**src/rtl/conversor_bin_bcd_display_if.sv**
```systemverilog
// Bus between the datapath output register and the BCD converter.
// The master drives the conversion request, the slave returns the digits and status.
interface conversor_bin_bcd_display_if #(
  parameter int WIDTH  = 16,
  parameter int DIGITS = 5
);
  logic                  start;
  logic [WIDTH-1:0]      valor;
  logic                  apagar_zeros;
  logic [4*DIGITS-1:0]   bcd;
  logic                  busy;
  logic                  done;

  modport master (
    output start, valor, apagar_zeros,
    input  bcd, busy, done
  );

  modport slave (
    input  start, valor, apagar_zeros,
    output bcd, busy, done
  );
endinterface

```
**src/rtl/conversor_bin_bcd_display.sv**
```systemverilog
// Sequential binary-to-BCD converter (shift-and-add-3, one bit per clock)
// feeding the per-digit seven-segment decoders. Leading zeros can be forced
// to 4'hF, which the decoders show as a dark digit.
//
// state | meaning
// IDLE  | waiting for start; bcd holds the last result
// SHIFT | one add-3/shift step per clock, WIDTH steps in total
// FIM   | publish the BCD field (with optional blanking), pulse done
module conversor_bin_bcd_display #(
  parameter int WIDTH  = 16,
  parameter int DIGITS = 5
) (
  input  logic clock,
  input  logic reset,
  conversor_bin_bcd_display_if.slave bus
);
  localparam int SR_W  = 4*DIGITS + WIDTH;
  localparam int CNT_W = $clog2(WIDTH + 1);

  typedef enum logic [1:0] {IDLE, SHIFT, FIM} state_t;

  state_t              state, state_nxt;
  logic [SR_W-1:0]     sr, sr_adj, sr_sh;
  logic [CNT_W-1:0]    cnt;
  logic                blank_q;
  logic                busy_q, done_q;
  logic [4*DIGITS-1:0] bcd_q, bcd_pub;
  logic                load, shift_en, publish;
  logic                leading;

  // State register
  always_ff @(posedge clock or posedge reset) begin
    if (reset) state <= IDLE;
    else       state <= state_nxt;
  end

  // Next-state and per-state control strobes
  always_comb begin
    state_nxt = state;
    load      = 1'b0;
    shift_en  = 1'b0;
    publish   = 1'b0;
    case (state)
      IDLE: begin
        if (bus.start) begin
          load      = 1'b1;
          state_nxt = SHIFT;
        end
      end
      SHIFT: begin
        shift_en = 1'b1;
        if (cnt == CNT_W'(WIDTH - 1)) state_nxt = FIM;
      end
      FIM: begin
        publish   = 1'b1;
        state_nxt = IDLE;
      end
      default: state_nxt = IDLE;
    endcase
  end

  // Add 3 to every BCD nibble >= 5 (pre-shift values, all in parallel), then shift
  always_comb begin
    sr_adj = sr;
    for (int d = 0; d < DIGITS; d++) begin
      if (sr[WIDTH+4*d +: 4] >= 4'd5)
        sr_adj[WIDTH+4*d +: 4] = sr[WIDTH+4*d +: 4] + 4'd3;
    end
    sr_sh = sr_adj << 1;
  end

  // Leading-zero blanking from the top digit down; digit 0 always stays visible
  always_comb begin
    bcd_pub = sr[WIDTH +: 4*DIGITS];
    leading = blank_q;
    for (int d = DIGITS - 1; d >= 1; d--) begin
      if (leading && (sr[WIDTH+4*d +: 4] == 4'd0)) bcd_pub[4*d +: 4] = 4'hF;
      else                                          leading = 1'b0;
    end
  end

  // Datapath: shift register, bit counter, captured options and published outputs
  always_ff @(posedge clock or posedge reset) begin
    if (reset) begin
      sr      <= '0;
      cnt     <= '0;
      blank_q <= 1'b0;
      busy_q  <= 1'b0;
      done_q  <= 1'b0;
      bcd_q   <= '1;
    end else begin
      done_q <= publish;
      if (load) begin
        sr      <= {{(4*DIGITS){1'b0}}, bus.valor};
        blank_q <= bus.apagar_zeros;
        cnt     <= '0;
        busy_q  <= 1'b1;
      end else if (shift_en) begin
        sr  <= sr_sh;
        cnt <= cnt + CNT_W'(1);
      end
      if (publish) begin
        bcd_q  <= bcd_pub;
        busy_q <= 1'b0;
      end
    end
  end

  assign bus.bcd  = bcd_q;
  assign bus.busy = busy_q;
  assign bus.done = done_q;
endmodule

```
**src/flat_wrapper.sv**
```systemverilog
// flat-port wrapper written by rule: the top's interface ports become plain ports
module conversor_bin_bcd_display_flat 
#(
  parameter int WIDTH  = 16,
  parameter int DIGITS = 5
)
  (clock, reset, bus_start, bus_valor, bus_apagar_zeros, bus_bcd, bus_busy, bus_done);
  conversor_bin_bcd_display_if #(.WIDTH(WIDTH), .DIGITS(DIGITS)) bus_i ();
  input  logic clock;
  input  logic reset;
  input wire logic [$bits(bus_i.start)-1:0] bus_start;
  input wire logic [$bits(bus_i.valor)-1:0] bus_valor;
  input wire logic [$bits(bus_i.apagar_zeros)-1:0] bus_apagar_zeros;
  output wire logic [$bits(bus_i.bcd)-1:0] bus_bcd;
  output wire logic [$bits(bus_i.busy)-1:0] bus_busy;
  output wire logic [$bits(bus_i.done)-1:0] bus_done;
  assign bus_i.start = bus_start;
  assign bus_i.valor = bus_valor;
  assign bus_i.apagar_zeros = bus_apagar_zeros;
  assign bus_bcd = bus_i.bcd;
  assign bus_busy = bus_i.busy;
  assign bus_done = bus_i.done;
  conversor_bin_bcd_display #(.WIDTH(WIDTH), .DIGITS(DIGITS)) u_core (.clock(clock), .reset(reset), .bus(bus_i));
endmodule
```
**config.mk**
```make
export PLATFORM = ihp-sg13g2
export DESIGN_NAME = conversor_bin_bcd_display_flat
export DESIGN_NICKNAME = d
export VERILOG_FILES = /design/src/rtl/conversor_bin_bcd_display_if.sv /design/src/rtl/conversor_bin_bcd_display.sv /design/src/flat_wrapper.sv
export SDC_FILE = /design/constraint.sdc
export NUM_CORES = 1
export LEC_CHECK = 0
export BUFFER_PORTS_ARGS = -buffer_cell sg13g2_buf_4
export CELL_PAD_IN_SITES_DETAIL_PLACEMENT = 1
export CELL_PAD_IN_SITES_GLOBAL_PLACEMENT = 2
export CORE_MARGIN = 20
export CORE_UTILIZATION = 38
export DETAILED_ROUTE_END_ITERATION = 8
export GPL_TIMING_DRIVEN = 0
export PLACE_DENSITY = 0.91
export SYNTH_ARGS = -nofsm -noshare
export SYNTH_HDL_FRONTEND = slang
export SYNTH_SLANG_ARGS = --single-unit
```
**constraint.sdc**
```tcl
create_clock -name clock -period 1.6 [get_ports clock]
set_input_delay 0 -clock clock [delete_from_list [all_inputs] [get_ports clock]]
set_output_delay 0 -clock clock [all_outputs]
set_load 0.01 [all_outputs]
```
==> impl_summary.txt, run 1 <==
----------------------------------------------------
[Outcome]
  Outcome ... complete, but fails checks
  Violated checks ... fanout limit

[CTS]
  Clock-pin transition on the worst setup and hold timing paths ... 30 ps
  Maximum count of clock buffers along a single path ... 2
  Maximum level of the CTS H-tree ... 4
  Later-pin clock latency in the skew report ... 330 ps
  TritonCTS clock tree ... done
  Cts bufs inserted ... 17
  Clock tree sinks ... 66
  Cell chosen for the clock root ... buf_4
  CTS-repair resized insts ... 0

[Synth]
  Seq cells post-synth ... 66
  Cells after Synth ... 348
  Largest cells by area after synthesis ... dfrbpq_1 56%, a22oi_1 9.2%, o21ai_1 8.5%, nand2_1 3.9%, inv_1 3.4%
  Mapped cell area ... 5780 sq um
  Sequential area share after synthesis ... 55.9%
  Library cells used by synthesis ... 29
  Dominant cell type by area after synthesis ... dfrbpq_1
  Number of warning messages in the yosys log ... 1
  Proportion of netlist area held by the largest area contributor ... 55.9%
  Post-Synthesis Mean Instance Area ... 16.6 sq um
  Syn nets ... 368

[Drt]
  Metal4 wirelength from detailed routing ... 127 um
  Vias per Instance ... 6.19
  Via Count ... 2898
  DR pass1 iterations ... 4
  Wl on Metal2 ... 7030 um
  Iter 0 DRT Violations ... 161
  Wirelength, routed ... 12700 um
  WL/cell ... 27.1 um
  Antenna Nets Post-Route ... 0
  WL Metal3 ... 5520 um
  DRC violation count after routing ... 0

[Placement]
  Number of buffers inserted by port buffering ... 41
  Placed cell areas ... 6600 sq um
  Routability congestion estimate ... 0.508
  Placed wire-length estimate after detailed placement ... 9300 um
  Cell total after placement ... 419

[STA]
  Achievable clock frequency ... 0.805 GHz
  Final clock period utilization by the worst path ... 77.6%
  Final worst hold slack ... 109 ps
  Unrepaired setup endpoints after global routing ... no
  Count of final hold-check violations ... 0
  Slew margin rel. ... 89.3%
  Max-fanout violation count ... 1
  Total count of max-transition violations in the final report ... 0
  Minimum clock period after layout ... 1240 ps
  Transition time at the pin with the least slew margin ... 267 ps
  Worst-case clock skew ... 5.00 ps
  Final number of setup-violating endpoints ... 0

[Finish]
  Non-Filler Cell Area, Final ... 7360 sq um
  Final Non-Filler Cells ... 468
  Filler Cell Count ... 962
  Synth-to-layout area growth ... 27.2%
  Fraction of layout instances using a drive strength above 1 ... 17.7%
  Final net count ... 476
  Final core area utilization ... 51.1%
  Count of antenna diodes in the layout ... 0

[Critical path]
  Terminus of the critical flop-to-flop path ... u_core.sr[23]
  Startpoint of the most critical register-to-register path ... u_core.state[1]
  Path type of the worst setup path ... reg2reg
  Maximum fanout encountered on the critical timing path ... 8
  Worst reg-to-reg path cell count ... 7
  Endpoint class of the critical path ... register
  Arrival time of the worst setup path ... 1450 ps
  Reg2reg setup slack ... 360 ps
  Element type at the critical path start ... register
  Critical path data required time ... 1810 ps

[Global route]
  Global router's overall resource usage ... 6.76%
  Number of global-route vias before repair ... 3111
  Leftover overflow at the end of global routing ... 0
  Largest net degree at the start of global routing ... 17
  Initial antenna violation count ... 0
  First-pass GRT wire length ... 20500 um

[Pwr]
  Internal ... 4.52 mW
  Sequential share of power ... 54.1%
  Comb pwr share ... 25.4%
  Pwr dens ... 849 nW/um^2
  Worst-case vdd ir drop ... 8910 uV
  Reported net switching power ... 1.72 mW
  Leakage dissipation ... 446 nW
  Clock group share of total power ... 20.5%
  Share of total power consumed by net switching ... 27.6%

[Job]
  Max-Cap Viols ... 0

[Floorplanning]
  Area of the core region ... 14400 sq um
  Site Rows ... 31
  Ports placed on the boundary ... 42
  TAP cells ... 0
  X dimension of the die ... 163 um
  Height of the die ... 163 um
  Area of the die ... 26700 sq um
  Effective utilization at floorplan ... 40.2%

[Min path]
  Hold Path End ... u_core.sr[27]
  Worst hold path cell count ... 5
  Worst hold-check path type ... in2reg
  Startpoint of the lowest-slack hold path ... bus_start

----------------------------------------------------
==> placed cells by master, fill, tap and decap left out, drive strengths merged <==
master / netlist / final
inv: 37 / 51
nor2: 21 / 21
a21o: 1 / 1
and3: 1 / 1
buf: 22 / 110
nor4: 3 / 3
a22oi: 49 / 49
dfrbpq: 66 / 66
or3: 4 / 4
nand2: 31 / 31
or2: 12 / 12
nand2b: 6 / 6
o21ai: 54 / 54
xnor2: 4 / 4
dlygate4sd3: 0 / 18
nor3: 8 / 8
nand3: 8 / 8
nand4: 1 / 1
and2: 3 / 3
mux2: 3 / 3
a21oi: 12 / 12
and4: 1 / 1
nor2b: 1 / 1
==> flip-flops by register name (all words and copies together) (netlist names) <==
signal	cells
u_core.state	2
u_core.cnt	5
u_core.sr	36
u_core.blank_q	1
u_core.bus.bcd	20
u_core.bus.busy	1
u_core.bus.done	1
==> worst max path at each step <==
stage / start / end / slack (ps) / cells past startpoint
6_report: u_core.state[1] / u_core.sr[23] / 360 / 7
5_1_grt: u_core.state[1] / u_core.sr[23] / 270 / 7
4_1_cts: u_core.state[1] / u_core.sr[23] / 360 / 7
3_5_place_dp: u_core.state[1] / u_core.sr[23] / 360 / 7
3_3_place_gp: reset / u_core.sr[21] / -260 / 2
2_1_floorplan: reset / u_core.blank_q / 240 / 1
==> cells by family (layout without fill, tap and decap cells) <==
kind of cell	count (synthesis)	count (layout)	share of synthesized area, %
AOI/OAI and AO/OA	116	116	19.8
and+or+nand+nor	100	100	15.1
DFF	66	66	55.9
buffers and inverters	59	179	7.31
xor gates and xnor gates	4	4	1.00
muxes	3	3	0.941
==> layer usage <==
| layer | up-vias | part of all wire (%) | track usage, % |
|---|---|---|---|
| Metal4 | 0 | 1.0 | 0.0343 |
| Metal2 | 1380 | 55 | 17.6 |
| Metal1 | 1488 | - | - |
| Metal5 | - | 0 | 0 |
| Metal3 | 30 | 44 | 10.3 |
==> cells in the mapped netlist, drive strengths merged <==
master and instances:
nor3 8, and3 1, a21o 1, nand3 8, nand2b 6, or2 12, nand4 1, or3 4
o21ai 54, mux2 3, and4 1, nand2 31, a21oi 12, nor4 3, inv 37, dfrbpq 66
nor2b 1, nor2 21, buf 22, and2 3, xnor2 4, a22oi 49
==> power by group through the flow <==
stage,Combinational [mW],Clock [mW],Sequential (mW)
floorplan,1.03,0,3.29
detailed placement,1.55,0,3.40
CTS,1.60,1.30,3.38
finish,1.59,1.28,3.38
global route,1.79,1.37,3.43
global placement,1.40,0,3.39
==> worst max-delay path, cell delays in order, from the launching register on <==
cell	delay [ps]
dfrbpq_1	220
buf_2	110
buf_1	160
nor2b_2	110
buf_2	120
buf_1	200
nand3_1	140
nand2_1	60
==> cell type report <==
| class | instances | area (sq um) | share of cell area (%) |
|---|---|---|---|
| inverter | 37 | 203 | 2.76 |
| clock inverter | 14 | 76.2 | 1.04 |
| clock buffer | 17 | 392 | 5.33 |
| sequential | 66 | 3230 | 43.9 |
| timing repair buffer | 89 | 1110 | 15.0 |
| buffer | 22 | 220 | 2.98 |
| multi-input combinational | 223 | 2130 | 28.9 |
==> metrics by stage <==
stage	setup TNS, ps	power (mW)	setup WS, ps
floorplan	0	4.33	238
global placement	-16550	4.79	-261
detailed placement	0	4.95	360
CTS	0	6.28	358
global route	0	6.59	272
finish	0	6.25	358
==> repair_timing <==
item	in CTS	in global routing
endpoints found under the hold margin	17	0
setup buffers	0	0
hold buffers	18	0
Power figures use the tool's default switching activity.
==> run 2, diff against run 1 <==
- ABC_AREA: not set -> 1
- CORE_UTILIZATION: 38 -> 34
- PLACE_DENSITY: 0.91 -> 0.89
- clock period: 1.6 -> 1.05 ns (I/O delays scaled with it)
==> run 2 against run 1 <==
The flow still finishes with violations (fanout limit). Routed wire length fell by 2.1%. Final cell count rose by 6.2%. Critical path depth did not move. Global-route usage fell by 0.67 points. Die area rose by 6.8%. Setup slack got worse by 320 ps. Synthesized area fell by 2.4%. Sequential share of layout area fell by 0.62 points. Critical endpoint is now u_core.bus.bcd[5]. Largest cell class unchanged. Largest power group unchanged.
==> impl_summary.txt, run 2 <==
----------------------------------------------------
[Critical path]
  Crit-path slowest cell ... nor3_2
  Critical path data required time ... 1270 ps
  Startpoint of the most critical register-to-register path ... u_core.sr[32]
  Crit path cell chain ... inv_2 > nand2_2 > nor3_2 > nand4_1 > buf_2 > nand2_1 > nand2_1
  Cell class contributing the biggest share of worst-path delay ... simple AND/OR/NAND/NOR gates
  Reg2reg setup slack ... 40 ps
  Max stage delay on crit path ... 190 ps
  Path type of the worst setup path ... reg2reg
  Element type at the critical path start ... register
  Terminus of the critical flop-to-flop path ... u_core.bus.bcd[5]
  Arrival time of the worst setup path ... 1230 ps
  Critical Path Most Common Cell ... nand2_1
  Endpoint class of the critical path ... register
  Maximum fanout encountered on the critical timing path ... 5
  Worst reg-to-reg path cell count ... 7
  Crit path buf inv count ... 2

[CTS]
  Clock tree sinks ... 66
  Maximum count of clock buffers along a single path ... 2
  Cts bufs inserted ... 17
  Clock-pin transition on the worst setup and hold timing paths ... 30 ps
  Maximum level of the CTS H-tree ... 4
  Later-pin clock latency in the skew report ... 340 ps
  TritonCTS clock tree ... done
  Cell chosen for the clock root ... buf_4

[Drt]
  DRC violation count after routing ... 0
  Via Count ... 2741
  Vias per Instance ... 5.52
  Antenna Nets Post-Route ... 0
  Wirelength, routed ... 12400 um
  Wl on Metal2 ... 6940 um
  Iter 0 DRT Violations ... 138
  Metal4 wirelength from detailed routing ... 154 um
  WL Metal3 ... 5320 um
  WL/cell ... 25.0 um
  DR pass1 iterations ... 4

[STA]
  Max-fanout violation count ... 1
  Final clock period utilization by the worst path ... 96.3%
  Transition time at the pin with the least slew margin ... 263 ps
  Total count of max-transition violations in the final report ... 0
  Minimum clock period after layout ... 1010 ps
  Final number of setup-violating endpoints ... 0
  Achievable clock frequency ... 0.989 GHz
  Slew margin rel. ... 89.5%
  Worst-case clock skew ... 9.67 ps
  Fin Setup TNS ... 0 ps
  Unrepaired setup endpoints after global routing ... yes
  Count of final hold-check violations ... 0

[Global route]
  Largest net degree at the start of global routing ... 17
  Global router's overall resource usage ... 6.09%
  First-pass GRT wire length ... 19500 um
  Leftover overflow at the end of global routing ... 0
  Initial antenna violation count ... 0
  Metal2 global-route usage ... 15.5%
  Number of global-route vias before repair ... 3022
  Most congested layer reported by global routing ... Metal2
  Global-route track usage on Metal4 ... 0.0964%
  Metal3 Track Usage GR ... 9.47%

[Placement]
  Placed wire-length estimate after detailed placement ... 8910 um
  Cell total after placement ... 436
  Number of buffers inserted by port buffering ... 41
  Placed cell areas ... 6420 sq um
  Routability congestion estimate ... 0.499

[Floorplanning]
  Ports placed on the boundary ... 42
  TAP cells ... 0
  Area of the die ... 28500 sq um
  Effective utilization at floorplan ... 35.2%
  Area of the core region ... 16000 sq um
  X dimension of the die ... 169 um
  Height of the die ... 169 um
  Site Rows ... 33

[Synth]
  Dominant cell type by area after synthesis ... dfrbpq_1
  Largest cells by area after synthesis ... dfrbpq_1 57%, nand2_1 12%, o21ai_1 7.7%, inv_1 6.6%, nand3_1 4.5%
  Post-Synthesis Mean Instance Area ... 15.3 sq um
  Proportion of netlist area held by the largest area contributor ... 57.3%
  Seq cells post-synth ... 66
  Library cell with the highest instance count after synthesis ... nand2_1
  Sequential area share after synthesis ... 57.3%
  Cells after Synth ... 370
  Library cells used by synthesis ... 21
  Most instantiated cells after synthesis ... 97 x nand2_1, 68 x inv_1, 66 x dfrbpq_1
  Mapped cell area ... 5640 sq um
  Top_reg_cell synth ... dfrbpq_1
  Number of warning messages in the yosys log ... 1
  Syn nets ... 390

[Pwr]
  Power Total ... 10.7 mW
  Worst-case vdd ir drop ... 13700 uV
  Pwr dens ... 1430 nW/um^2
  Leakage dissipation ... 543 nW

[Finish]
  Final core area utilization ... 46.6%
  Most common library cell in the layout ignoring fill and taps ... nand2_1
  Count of antenna diodes in the layout ... 0
  Final net count ... 505
  Filler Cell Count ... 1098
  Highest-count cells in the layout ignoring fill and taps ... 95 x nand2_1, 77 x inv_1, 64 x dfrbpq_1
  Fraction of layout instances using a drive strength above 1 ... 20.1%
  Non-Filler Cell Area, Final ... 7470 sq um
  Synth-to-layout area growth ... 32.4%
  Max FFs per register ... 36
  Final Non-Filler Cells ... 497
  Biggest register ... u_core.sr

[Outcome]
  Violated checks ... fanout limit
  Outcome ... complete, but fails checks

[Min path]
  Worst hold-check path type ... in2async

[Job]
  Max-Cap Viols ... 0

----------------------------------------------------
[run 2: cell type report]
cell class                 instances  area (sq um)  area share, %
timing repair buffer              98          1320           17.7
buffer                            11           136           1.82
clock buffer                      17           392           5.24
multi-input combinational        219          1880           25.2
sequential                        66          3240           43.3
clock inverter                    14          76.2           1.02
inverter                          72           430           5.75
[run 2: per-layer routing]
metal | up-vias | share of wire [%]
Metal4 | 0 | 1.2
Metal1 | 1468 | -
Metal5 | - | 0
Metal3 | 34 | 43
Metal2 | 1239 | 56
[run 2: what timing repair did]
item,in CTS,in global routing
hold buffers,17,0
endpoints found under the setup margin,58,50
endpoints found under the hold margin,17,0
pin swaps,6,9
gates resized for setup,38,16
setup buffers,12,4
[run 2: power breakdown]
part | switching, mW | total (mW) | internal (mW)
Combinational | 1.86 | 3.41 | 1.55
Clock | 0.765 | 1.95 | 1.19
Sequential | 0.384 | 5.36 | 4.97
Total | 3.01 | 10.7 | 7.71
[run 2: kinds of logic (layout without fill, tap and decap cells)]
kind of cell / after synthesis / in the layout / share of synthesized area (%)
xor gates and xnor gates: 1 / 1 / 0.257
AOI/OAI and AO/OA: 69 / 69 / 11.8
DFF: 66 / 66 / 57.3
and+or+nand+nor: 149 / 149 / 20.6
buffers and inverters: 85 / 212 / 10.1
[run 2: how the worst max path moves through the flow]
stage	startpoint	slack, ps	depth (start not counted)	to
after floorplan	u_core.state[1]	150	8	u_core.sr[27]
after global placement	reset	-50	2	u_core.bus.bcd[9]
after detailed placement	u_core.state[1]	-660	11	u_core.sr[15]
after CTS	u_core.state[0]	2	11	u_core.sr[15]
after global routing	u_core.sr[32]	-30	6	u_core.bus.bcd[11]
final	u_core.sr[32]	40	7	u_core.bus.bcd[5]
[run 2: per-stage QoR]
stage | setup slack (ps) | hold WS (ps)
floorplan | 155 | 110
global placement | -47.6 | 174
detailed placement | -663 | 183
CTS | 2.12 | 17.7
global route | -32.5 | 18.3
finish | 39.0 | 29.3
[run 2: worst min-delay path, stage by stage]
cell   delay (ps)
buf_4          60
inv_2          30
buf_1         140
==> run 3, diff against run 2 <==
- CAP_MARGIN: not set -> 20
- CORE_MARGIN: 20 -> not set
==> run 3 against run 2 <==
Final cell count increased by 0.40%. Die area fell by 5.8%. Power grew 1.0%. First-iteration DRC count rose by 30%. The run still ends with fanout limit unresolved. Sequential cell count unchanged. Clock skew shrank 6.1 ps. Routed wire length decreased by 4.3%.
==> impl_summary.txt, run 3 (synthesis gave the netlist of run 2 again) <==
----------------------------------------------------
[Finish]
  Storage cell area ... 3240 sq um
  Final net count ... 507
  Area of the multi-input gates ... 1870 sq um
  Most common library cell in the layout ignoring fill and taps ... nand2_1
  Fraction of layout instances using a drive strength above 1 ... 19.4%
  Count of antenna diodes in the layout ... 0
  Synth-to-layout area growth ... 34.1%
  Final Non-Filler Cells ... 499
  Filler Cell Count ... 1099
  Biggest register ... u_core.sr
  Highest-count cells in the layout ignoring fill and taps ... 94 x nand2_1, 78 x inv_1, 64 x dfrbpq_1
  Max FFs per register ... 36
  Non-Filler Cell Area, Final ... 7570 sq um

[CTS]
  Maximum count of clock buffers along a single path ... 2
  Later-pin clock latency in the skew report ... 330 ps
  TritonCTS clock tree ... done
  Clock-pin transition on the worst setup and hold timing paths ... 30 ps
  Cell chosen for the clock root ... buf_4
  Cts bufs inserted ... 17
  Clock tree sinks ... 66
  Maximum level of the CTS H-tree ... 4

[Critical path]
  Element type at the critical path start ... register
  Critical path data required time ... 1260 ps
  Path type of the worst setup path ... reg2reg
  Arrival time of the worst setup path ... 1220 ps
  Maximum fanout encountered on the critical timing path ... 8
  Endpoint class of the critical path ... register

[Global route]
  Global router's overall resource usage ... 6.31%
  First-pass GRT wire length ... 18800 um
  Largest net degree at the start of global routing ... 17
  Initial antenna violation count ... 0
  Number of global-route vias before repair ... 2923
  Leftover overflow at the end of global routing ... 0

[Drt]
  Via Count ... 2780
  Antenna Nets Post-Route ... 0
  Wirelength, routed ... 11900 um
  WL/cell ... 23.8 um
  DR pass1 iterations ... 4
  DRC violation count after routing ... 0
  Iter 0 DRT Violations ... 179
  Vias per Instance ... 5.57

[STA]
  Achievable clock frequency ... 0.987 GHz
  Final clock period utilization by the worst path ... 96.5%
  Slew margin rel. ... 90.6%
  Smallest setup slack after layout ... 37.2 ps
  Total count of max-transition violations in the final report ... 0
  Final number of setup-violating endpoints ... 0
  Transition time at the pin with the least slew margin ... 237 ps
  Max-fanout violation count ... 1
  Count of final hold-check violations ... 0
  Worst-case clock skew ... 3.57 ps
  Final worst hold slack ... 17.6 ps
  Minimum clock period after layout ... 1010 ps
  Unrepaired setup endpoints after global routing ... yes

[Pwr]
  Leakage dissipation ... 531 nW
  Worst-case vdd ir drop ... 13500 uV
  Power Total ... 10.8 mW
  Pwr dens ... 1430 nW/um^2

[Placement]
  Cell total after placement ... 436
  Number of buffers inserted by port buffering ... 41
  Placed cell areas ... 6420 sq um
  Routability congestion estimate ... 0.505
  Placed wire-length estimate after detailed placement ... 8690 um
  DP Worst Slack ... -680 ps

[Floorplanning]
  TAP cells ... 0
  X dimension of the die ... 164 um
  Height of the die ... 164 um
  Ports placed on the boundary ... 42
  Area of the die ... 26800 sq um
  Site Rows ... 33
  Area of the core region ... 16000 sq um
  Effective utilization at floorplan ... 35.3%

[Outcome]
  Violated checks ... fanout limit
  Outcome ... complete, but fails checks

[Min path]
  Worst hold-check path type ... in2async

[Job]
  Max-Cap Viols ... 0

----------------------------------------------------
[run 3: power by group]
group	internal, mW	switching (mW)
clock network	1.19	0.764
registers	4.97	0.370
logic	1.68	1.86
total	7.84	2.99
[run 3: worst paths after layout]
check / from / to / slack (ps) / cells past startpoint
min in group clock: bus_start / u_core.blank_q / 50 / 5
min reg2reg: u_core.bus.bcd[5] / u_core.bus.bcd[5] / 290 / 2
max reg2reg: u_core.state[0] / u_core.sr[28] / 40 / 7
min: reset / u_core.sr[33] / 20 / 3
max: u_core.state[0] / u_core.sr[28] / 40 / 7
max in group asynchronous: reset / u_core.bus.bcd[0] / 460 / 5
[run 3: repair_timing]
action	CTS	global route
resized for setup	35	18
pin swaps	5	5
endpoints found under the hold margin	17	0
setup buffers	11	6
hold buffers	17	0
endpoints found under the setup margin	53	52
[run 3: layer usage]
| metal | wire length, um | track usage, % | share of wire (%) |
|---|---|---|---|
| Metal2 | 6410 | 15.5 | 54 |
| Metal5 | 0 | 0 | 0 |
| Metal4 | 274 | 0.188 | 2.3 |
| Metal3 | 5200 | 10.1 | 44 |
[run 3: cell type report]
class	instances	share of cell area [%]
clock inverter	14	1.01
buffer	12	2.64
inverter	72	5.66
timing repair buffer	99	18.1
sequential	66	42.8
multi-input combinational	219	24.7
clock buffer	17	5.18
[run 3: metrics by stage]
stage	util, %	setup TNS [ps]
detailed placement	40.2	-22510
CTS	47.0	0
finish	47.4	0
floorplan	-	0
global route	47.4	-53.2
global placement	39.0	-2670
[run 3: worst max-delay path, stage by stage (launching register included)]
cell      delay, ps
dfrbpq_2        190
inv_2            30
nor2_1          120
buf_8           120
buf_2           100
buf_4           140
nand3_1         130
o21ai_1          60
